## src/rtl/uart_tx_sched.sv

```systemverilog
// Packet scheduler sharing one UART TX serializer between two byte-stream requesters:
// round-robin grant, COM1/COM2 header capture, safe port switch and stall timeout.
module uart_tx_sched #(
    parameter int unsigned TIMEOUT = 1000
) (
    input  logic       uart_clk,
    input  logic       rst_n,
    input  logic       req0_valid,
    input  logic [7:0] req0_data,
    input  logic       req0_last,
    output logic       req0_ready,
    input  logic       req1_valid,
    input  logic [7:0] req1_data,
    input  logic       req1_last,
    output logic       req1_ready,
    output logic       tx_valid,
    output logic [7:0] tx_data,
    output logic       tx_last,
    input  logic       tx_ready,
    input  logic       tx_busy,
    output logic       com_sel,
    output logic [1:0] grant,
    output logic       cmd_pulse,
    output logic       abort_pulse
);
    localparam int unsigned DW = 8;
    localparam int unsigned TW = 16;
    localparam int unsigned HN = 4;

    typedef enum logic [2:0] {S_IDLE, S_HDR, S_SWITCH, S_REPLAY, S_STREAM} state_t;

    state_t          r_state, w_nxt_state;
    logic [1:0]      r_grant, w_nxt_grant;
    logic            r_last_owner, w_nxt_last_owner;
    logic            r_com_sel, w_nxt_com_sel;
    logic            r_new_sel, w_nxt_new_sel;
    logic            r_last_seen, w_nxt_last_seen;
    logic [1:0]      r_idx, w_nxt_idx;
    logic [2:0]      r_cnt, w_nxt_cnt;
    logic [1:0]      r_rptr, w_nxt_rptr;
    logic [TW-1:0]   r_to_cnt, w_nxt_to_cnt;
    logic            r_cmd_pulse, w_nxt_cmd_pulse;
    logic            r_abort_pulse, w_nxt_abort_pulse;
    logic [DW-1:0]   r_hbuf [HN];

    logic            w_hbuf_we;
    logic            w_ready;
    logic            w_gv;
    logic [DW-1:0]   w_gdata;
    logic            w_glast;
    logic            w_match;
    logic            w_timeout;
    logic            w_rlast;

    // Signals of whichever requester currently owns the line
    assign w_gv      = r_grant[1] ? req1_valid : req0_valid;
    assign w_gdata   = r_grant[1] ? req1_data  : req0_data;
    assign w_glast   = r_grant[1] ? req1_last  : req0_last;
    assign w_timeout = (r_to_cnt == TW'(TIMEOUT - 1));
    assign w_rlast   = (3'(r_rptr) == (r_cnt - 3'd1));

    always_comb begin
        w_match = 1'b0;
        case (r_idx)
            2'd0:    w_match = (w_gdata == 8'h43);
            2'd1:    w_match = (w_gdata == 8'h4F);
            2'd2:    w_match = (w_gdata == 8'h4D);
            default: w_match = (w_gdata == 8'h31) || (w_gdata == 8'h32);
        endcase
    end

    always_comb begin
        w_nxt_state       = r_state;
        w_nxt_grant       = r_grant;
        w_nxt_last_owner  = r_last_owner;
        w_nxt_com_sel     = r_com_sel;
        w_nxt_new_sel     = r_new_sel;
        w_nxt_last_seen   = r_last_seen;
        w_nxt_idx         = r_idx;
        w_nxt_cnt         = r_cnt;
        w_nxt_rptr        = r_rptr;
        w_nxt_to_cnt      = '0;
        w_nxt_cmd_pulse   = 1'b0;
        w_nxt_abort_pulse = 1'b0;
        w_hbuf_we         = 1'b0;
        w_ready           = 1'b0;
        tx_valid          = 1'b0;
        tx_data           = '0;
        tx_last           = 1'b0;

        case (r_state)
            S_IDLE: begin
                w_nxt_idx       = '0;
                w_nxt_rptr      = '0;
                w_nxt_last_seen = 1'b0;
                if (req0_valid && (!req1_valid || r_last_owner)) begin
                    w_nxt_grant      = 2'b01;
                    w_nxt_last_owner = 1'b0;
                    w_nxt_state      = S_HDR;
                end else if (req1_valid) begin
                    w_nxt_grant      = 2'b10;
                    w_nxt_last_owner = 1'b1;
                    w_nxt_state      = S_HDR;
                end
            end
            S_HDR: begin
                w_ready = 1'b1;
                if (w_gv) begin
                    w_hbuf_we = 1'b1;
                    if (!w_match) begin
                        w_nxt_cnt       = 3'(r_idx) + 3'd1;
                        w_nxt_last_seen = w_glast;
                        w_nxt_state     = S_REPLAY;
                    end else if (r_idx == 2'd3) begin
                        // '1' (0x31) selects COM1 and '2' (0x32) COM2, so bit 1 carries the port
                        w_nxt_new_sel   = w_gdata[1];
                        w_nxt_last_seen = w_glast;
                        w_nxt_state     = S_SWITCH;
                    end else if (w_glast) begin
                        w_nxt_cnt       = 3'(r_idx) + 3'd1;
                        w_nxt_last_seen = 1'b1;
                        w_nxt_state     = S_REPLAY;
                    end else begin
                        w_nxt_idx = r_idx + 2'd1;
                    end
                end else if (w_timeout) begin
                    w_nxt_abort_pulse = 1'b1;
                    w_nxt_grant       = 2'b00;
                    if (r_idx != 2'd0) begin
                        w_nxt_cnt       = 3'(r_idx);
                        w_nxt_last_seen = 1'b1;
                        w_nxt_state     = S_REPLAY;
                    end else begin
                        w_nxt_state = S_IDLE;
                    end
                end else begin
                    w_nxt_to_cnt = r_to_cnt + TW'(1);
                end
            end
            S_SWITCH: begin
                // Hold the port until the serializer has finished its current frame
                if (!tx_busy) begin
                    w_nxt_com_sel   = r_new_sel;
                    w_nxt_cmd_pulse = 1'b1;
                    if (r_last_seen) begin
                        w_nxt_grant = 2'b00;
                        w_nxt_state = S_IDLE;
                    end else begin
                        w_nxt_state = S_STREAM;
                    end
                end
            end
            S_REPLAY: begin
                tx_valid = 1'b1;
                tx_data  = r_hbuf[r_rptr];
                tx_last  = r_last_seen && w_rlast;
                if (tx_ready) begin
                    if (w_rlast) begin
                        if (r_last_seen) begin
                            w_nxt_grant = 2'b00;
                            w_nxt_state = S_IDLE;
                        end else begin
                            w_nxt_state = S_STREAM;
                        end
                    end else begin
                        w_nxt_rptr = r_rptr + 2'd1;
                    end
                end
            end
            S_STREAM: begin
                tx_valid = w_gv;
                tx_data  = w_gdata;
                tx_last  = w_glast;
                w_ready  = tx_ready;
                if (w_gv) begin
                    if (tx_ready && w_glast) begin
                        w_nxt_grant = 2'b00;
                        w_nxt_state = S_IDLE;
                    end
                end else if (w_timeout) begin
                    w_nxt_abort_pulse = 1'b1;
                    w_nxt_grant       = 2'b00;
                    w_nxt_state       = S_IDLE;
                end else begin
                    w_nxt_to_cnt = r_to_cnt + TW'(1);
                end
            end
            default: begin
                w_nxt_grant = 2'b00;
                w_nxt_state = S_IDLE;
            end
        endcase
    end

    always_ff @(posedge uart_clk or negedge rst_n) begin
        if (!rst_n) begin
            r_state       <= S_IDLE;
            r_grant       <= 2'b00;
            r_last_owner  <= 1'b1;
            r_com_sel     <= 1'b0;
            r_new_sel     <= 1'b0;
            r_last_seen   <= 1'b0;
            r_idx         <= '0;
            r_cnt         <= '0;
            r_rptr        <= '0;
            r_to_cnt      <= '0;
            r_cmd_pulse   <= 1'b0;
            r_abort_pulse <= 1'b0;
            for (int i = 0; i < int'(HN); i++) r_hbuf[i] <= '0;
        end else begin
            r_state       <= w_nxt_state;
            r_grant       <= w_nxt_grant;
            r_last_owner  <= w_nxt_last_owner;
            r_com_sel     <= w_nxt_com_sel;
            r_new_sel     <= w_nxt_new_sel;
            r_last_seen   <= w_nxt_last_seen;
            r_idx         <= w_nxt_idx;
            r_cnt         <= w_nxt_cnt;
            r_rptr        <= w_nxt_rptr;
            r_to_cnt      <= w_nxt_to_cnt;
            r_cmd_pulse   <= w_nxt_cmd_pulse;
            r_abort_pulse <= w_nxt_abort_pulse;
            if (w_hbuf_we) r_hbuf[r_idx] <= w_gdata;
        end
    end

    assign req0_ready  = w_ready & r_grant[0];
    assign req1_ready  = w_ready & r_grant[1];
    assign com_sel     = r_com_sel;
    assign grant       = r_grant;
    assign cmd_pulse   = r_cmd_pulse;
    assign abort_pulse = r_abort_pulse;

endmodule

```

## config.mk

```make
export PLATFORM = asap7
export DESIGN_NAME = uart_tx_sched
export DESIGN_NICKNAME = d
export VERILOG_FILES = /design/src/rtl/uart_tx_sched.sv
export SDC_FILE = /design/constraint.sdc
export NUM_CORES = 1
export LEC_CHECK = 0
export BUFFER_PORTS_ARGS = -buffer_cell BUFx2_ASAP7_75t_R
export CAP_MARGIN = 20
export CORE_UTILIZATION = 40
export CORNER = WC
export CTS_CLUSTER_DIAMETER = 5
export DETAILED_ROUTE_END_ITERATION = 7
export GPL_TIMING_DRIVEN = 0
export MAX_ROUTING_LAYER = M5
export PLACE_DENSITY = 0.62
export SLEW_MARGIN = 10
export SYNTH_ARGS = -nofsm -noshare
export SYNTH_HDL_FRONTEND = slang
export SYNTH_SLANG_ARGS = --single-unit
```

## constraint.sdc

```tcl
# times in ps, capacitances in fF
create_clock -name uart_clk -period 1250 [get_ports uart_clk]
set_input_delay 0 -clock uart_clk [delete_from_list [all_inputs] [get_ports uart_clk]]
set_output_delay 0 -clock uart_clk [all_outputs]
set_load 1 [all_outputs]
```

# == Word level (Yosys, flattened, before mapping) ==
# Index checks and enable logic that the tools add are counted.
# W data, S select, Z words.
# classes
order_cmp,3
mux,74
n_reduce_logical,25
addsub,5
eq_ne,31
n_bitwise,5
# ops
cell,count
$mux W3,20
$mux W16,3
$mux W2,17
$bwmux W32,1
$mux W8,4
$eq A8 B7 Y1 const B,3
$ne A3 B3 Y1 const B,7
$ne A2 B2 Y1 const B,9
$mux W1,17
$add A16 B1 Y16 const B,1
$bmux W8 S2,1
$demux W8 S2,1
$eq A16 B10 Y1 const B,1
$eq A8 B6 Y1 const B,2
$pmux W8 S2,1
$pmux W3 S5,1
$reduce_bool A2 Y1,6
$pmux W2 S5,1
$reduce_and A5 Y1,2
$pmux W1 S2,4
$pmux W2 S2,2
$reduce_and A4 Y1,2
$reduce_and A8 Y1,1
$eq A3 B2 Y1 const B,2
24 further kinds,34
# totals
word_cells,159
regBits,66
input_bits,24

# == Longest topological paths before layout ==
# logic_depth
depth_word,7
depth_mapped,9

# == Worst setup path before layout ==
# Ideal clock, no wire load.
# synth_timing
path_kind,register to register
startpoint,reg r_to_cnt[0]
endpoint,reg r_to_cnt[15]
setup_time_ps,33.3
stages_incl_launch_ff,8
arrival_ps,526.0
path_slack_ps,690.7
path_cell_list,DFFASRHQNx1 OR5x1 OR3x1 OR4x1 OR3x1 OR2x2 XOR2x2 AND2x4
# synth_via
elab_chain_cells,4
# synth_rtl
element,line_no,rtl
"start, declared",41,"logic [TW-1:0] r_to_cnt, w_nxt_to_cnt;"
"start signal, assigned",220,r_to_cnt <= w_nxt_to_cnt;
$add A16 B1 Y16 or $eq A16 B10 Y1 (tied branches),"137, 185, 59",
$mux W16 (*),"126, 180",
$mux W16 (*),175,if (w_gv) begin
$mux W16 (*),n/a,
named net w_nxt_to_cnt[15],41,
# The timed path passes the listed nets; every way through them passes the cells marked *.
# A chain may end at the register's enable or synchronous reset.

# == Final worst setup path ==
# Ends and elaborated chain as after synthesis.

==> impl_metrics.yaml <==
pwr:
  p_total_mw: 0.1949
  p_switching_mw: 0.07535
  ir_drop_mv: 0.7417
  clock_power_share_pct: 18.9
  pwr-share-seq_pct: 29.6
  p_per_area_nw_per_um2: 2770
  p_comb_share_pct: 51.4
  p_sw_share_pct: 38.67
  p_int_mw: 0.1188
  p_leak_nw: 753.1
synth:
  yosys.area.top_type: "DFFASRHQNx1"
  seq_area_frac_synth_pct: 43.10
  synth_commonest_cells: "NAND2x1, DFFASRHQNx1, OA21x2"
  netlist_area_um2: 58.04
  ys_warn_count: 1
  synth_seq_cells: 66
  syn_avg_cell_area_um2: 0.1347
  syn_inst: 431
  synth_top_area_share_pct: 43.10
  synthTopCellsByArea: "DFFASRHQNx1, NAND2x1, OA21x2, AO21x1, AND2x2"
  synth.most_common_cell: "NAND2x1"
  ys_dominant_reg_cell: "DFFASRHQNx1"
  async_flop_share_pct: 100.0
  ys_types: 27
cts:
  cts-resized-gates: 0
  cts_buffer_depth: 2
  clk_latency_ps: 93
  htree_levels: 3
  cts_tree: "built"
  cts_sinks: 66
  path_clk_slew_ps: 33
  cts_made_buffers: 9
  clock-root-buffer: "BUFx4"
detailed_routing:
  num_vias: 4371
  drt_first_pass_iters: 3
  routedWlPerCell_um: 1.903
  wl_m2_um: 492
  drtIter0Drc: 86
  ant_nets: 0
  route.detailed.drc: 0
  viasPerCell: 6.613
  wl_um: 1258
  routed-wl-m3_um: 646
  m4_length_um: 84
global_routing:
  grt_start_max_net_pins: 26
  grt_pass1_vias: 4031
  grt_usage_pct: 10.53
  grt_pass1_wl_um: 2011
  grt.overflow.total: 0
layout:
  layout-drive-gt1-share_pct: 37.52
  utilization_pct: 49.40
  area_delta_synth_final_pct: 21.20
  antennaDiodeCount: 0
  layout.nets: 592
setup_path:
  regToRegStartpoint: "r_to_cnt[0]"
  required_ps: 1315
  reg2reg_to: "r_to_cnt[15]"
  path_class: "reg2reg"
  reg2reg_slack_ps: 657
  crit_path_end_kind: "flop"
  path_max_fanout: 6
  crit_arrival_ps: 658
  reg2reg_depth: 7
  cp-start-kind: "flop"
worst_hold_path:
  hold_depth: 3
  hp-start: "req1_data[5]"
  min_to: "r_hbuf[21]"
  hold_class: "in2reg"
timing:
  tightest_slew_ps: 138.7
  min_period_ps: 593.1
  report.final.slew_viol_count: 0
  fmax_mhz: 1686
  fin_crit_sh_pct: 47.45
  grt_setup_unrepaired: "false"
  setup_ws_ps: 656.9
  setup-violations-final: 0
  finalHoldViolCount: 0
  skew_ps: 5.883
  relSlewSlack_pct: 56.65
  tns_ps: 0
floorplanning:
  ios: 41
  start_util_pct: 40.76
  placementRows: 44
  dieHeight_um: 14.05
  core_area_um2: 142.4
  die_area_um2: 197.3
  chipWidth_um: 14.05
run:
  drv_cap: 0
place:
  portBuffers: 40
  hpwl_um: 947.5
  gp_congestion: 0.6411
  dp_slack_ps: 664.1
outcome:
  outcome: "finished, final reports clean"
==> registers in the layout, summed over array words and instances (netlist names), 2 cells and up <==
| signal | cells |
|---|---|
| grant | 2 |
| r_cnt | 3 |
| r_hbuf | 32 |
| r_idx | 2 |
| r_rptr | 2 |
| r_state | 3 |
| r_to_cnt | 16 |
==> how the worst max path moves through the flow <==
stage	startpoint	end	slack, ps
after floorplan	r_to_cnt[0]	r_to_cnt[15]	691
after global placement	r_to_cnt[0]	r_to_cnt[15]	669
after detailed placement	r_to_cnt[0]	r_to_cnt[15]	664
after CTS	r_to_cnt[0]	r_to_cnt[15]	658
after global routing	r_to_cnt[0]	r_to_cnt[15]	643
final	r_to_cnt[0]	r_to_cnt[15]	657
==> worst max-delay path: stages, from the launching register on <==
cell and delay [ps]:
DFFASRHQNx1 120, OR5x1 111, OR3x1 72, OR4x1 79, OR3x1 61, OR2x2 44
XOR2x2 51, AND2x4 26
==> cells by family (layout without fill, tap and decap cells) <==
| group | count (synthesis) | count (layout) | share of synthesized area, % |
|---|---|---|---|
| AO/OA/AOI/OAI | 116 | 116 | 20.95 |
| XOR/XNOR | 5 | 5 | 1.382 |
| buffers and inverters | 62 | 139 | 6.280 |
| flip-flops | 66 | 66 | 43.10 |
| other | 1 | 66 | 0.07536 |
| AND/OR/NAND/NOR | 181 | 181 | 28.21 |
==> final cells by class <==
type / count / area [µm²]
clock buffer: 13 / 1.575
buffer: 32 / 2.333
sequential: 66 / 25.02
tap: 88 / 2.566
timing repair buffer: 61 / 5.088
inverter: 30 / 1.312
clock inverter: 3 / 0.2333
multi-input combinational: 302 / 29.34
fill: 793 / 72.07
tie: 66 / 2.887
==> power groups by stage <==
stage	clock network [mW]	registers, mW	logic (mW)
2_1_floorplan	0	0.0576	0.0798
3_3_place_gp	0	0.0587	0.0975
3_5_place_dp	0	0.0587	0.0985
4_1_cts	0.0375	0.0576	0.100
5_1_grt	0.0391	0.0582	0.105
6_report	0.0369	0.0577	0.100
==> cell usage in the layout (no fill, tap or decap), types with 3 or more instances in the layout <==
master and n:
AND4x1 6, OR5x1 5, NAND2x1 67, BUFx4 9
AND3x1 20, TIEHIx1 66, NOR2x1 9, OR4x1 10
AO32x1 13, BUFx2 90, INVx1 30, BUFx10 3
XOR2x2 3, OA211x2 10, OA21x2 43, DFFASRHQNx1 66
OAI21x1 5, OR2x2 17, OR3x1 15, AOI21x1 9
AO21x1 32, AND2x2 29
==> layer usage <==
metal  share of wire, %  up-vias  track usage (%)
M7                    0        -                -
M6                    0        0                -
M5                  2.8        0            2.577
M4                  6.7       38            2.307
M3                   51      201            16.38
M2                   39     2447            18.21
M1                    -     1685                -
==> stage by stage <==
step,instances,hold slack [ps],area [µm²]
CTS,659,0.7629,70.20
global route,661,0.4050,70.35
floorplan,496,-42.84,60.89
global placement,624,60.50,66.37
detailed placement,627,-8.638,67.23
finish,661,5.567,70.35
==> repair_timing <==
action | in CTS | in global routing
setup buffers | 0 | 0
setup endpoints to repair | 0 | 0
hold buffers | 16 | 2
endpoints found under the hold margin | 85 | 2
Note: power is estimated with default switching activity, not from simulation.
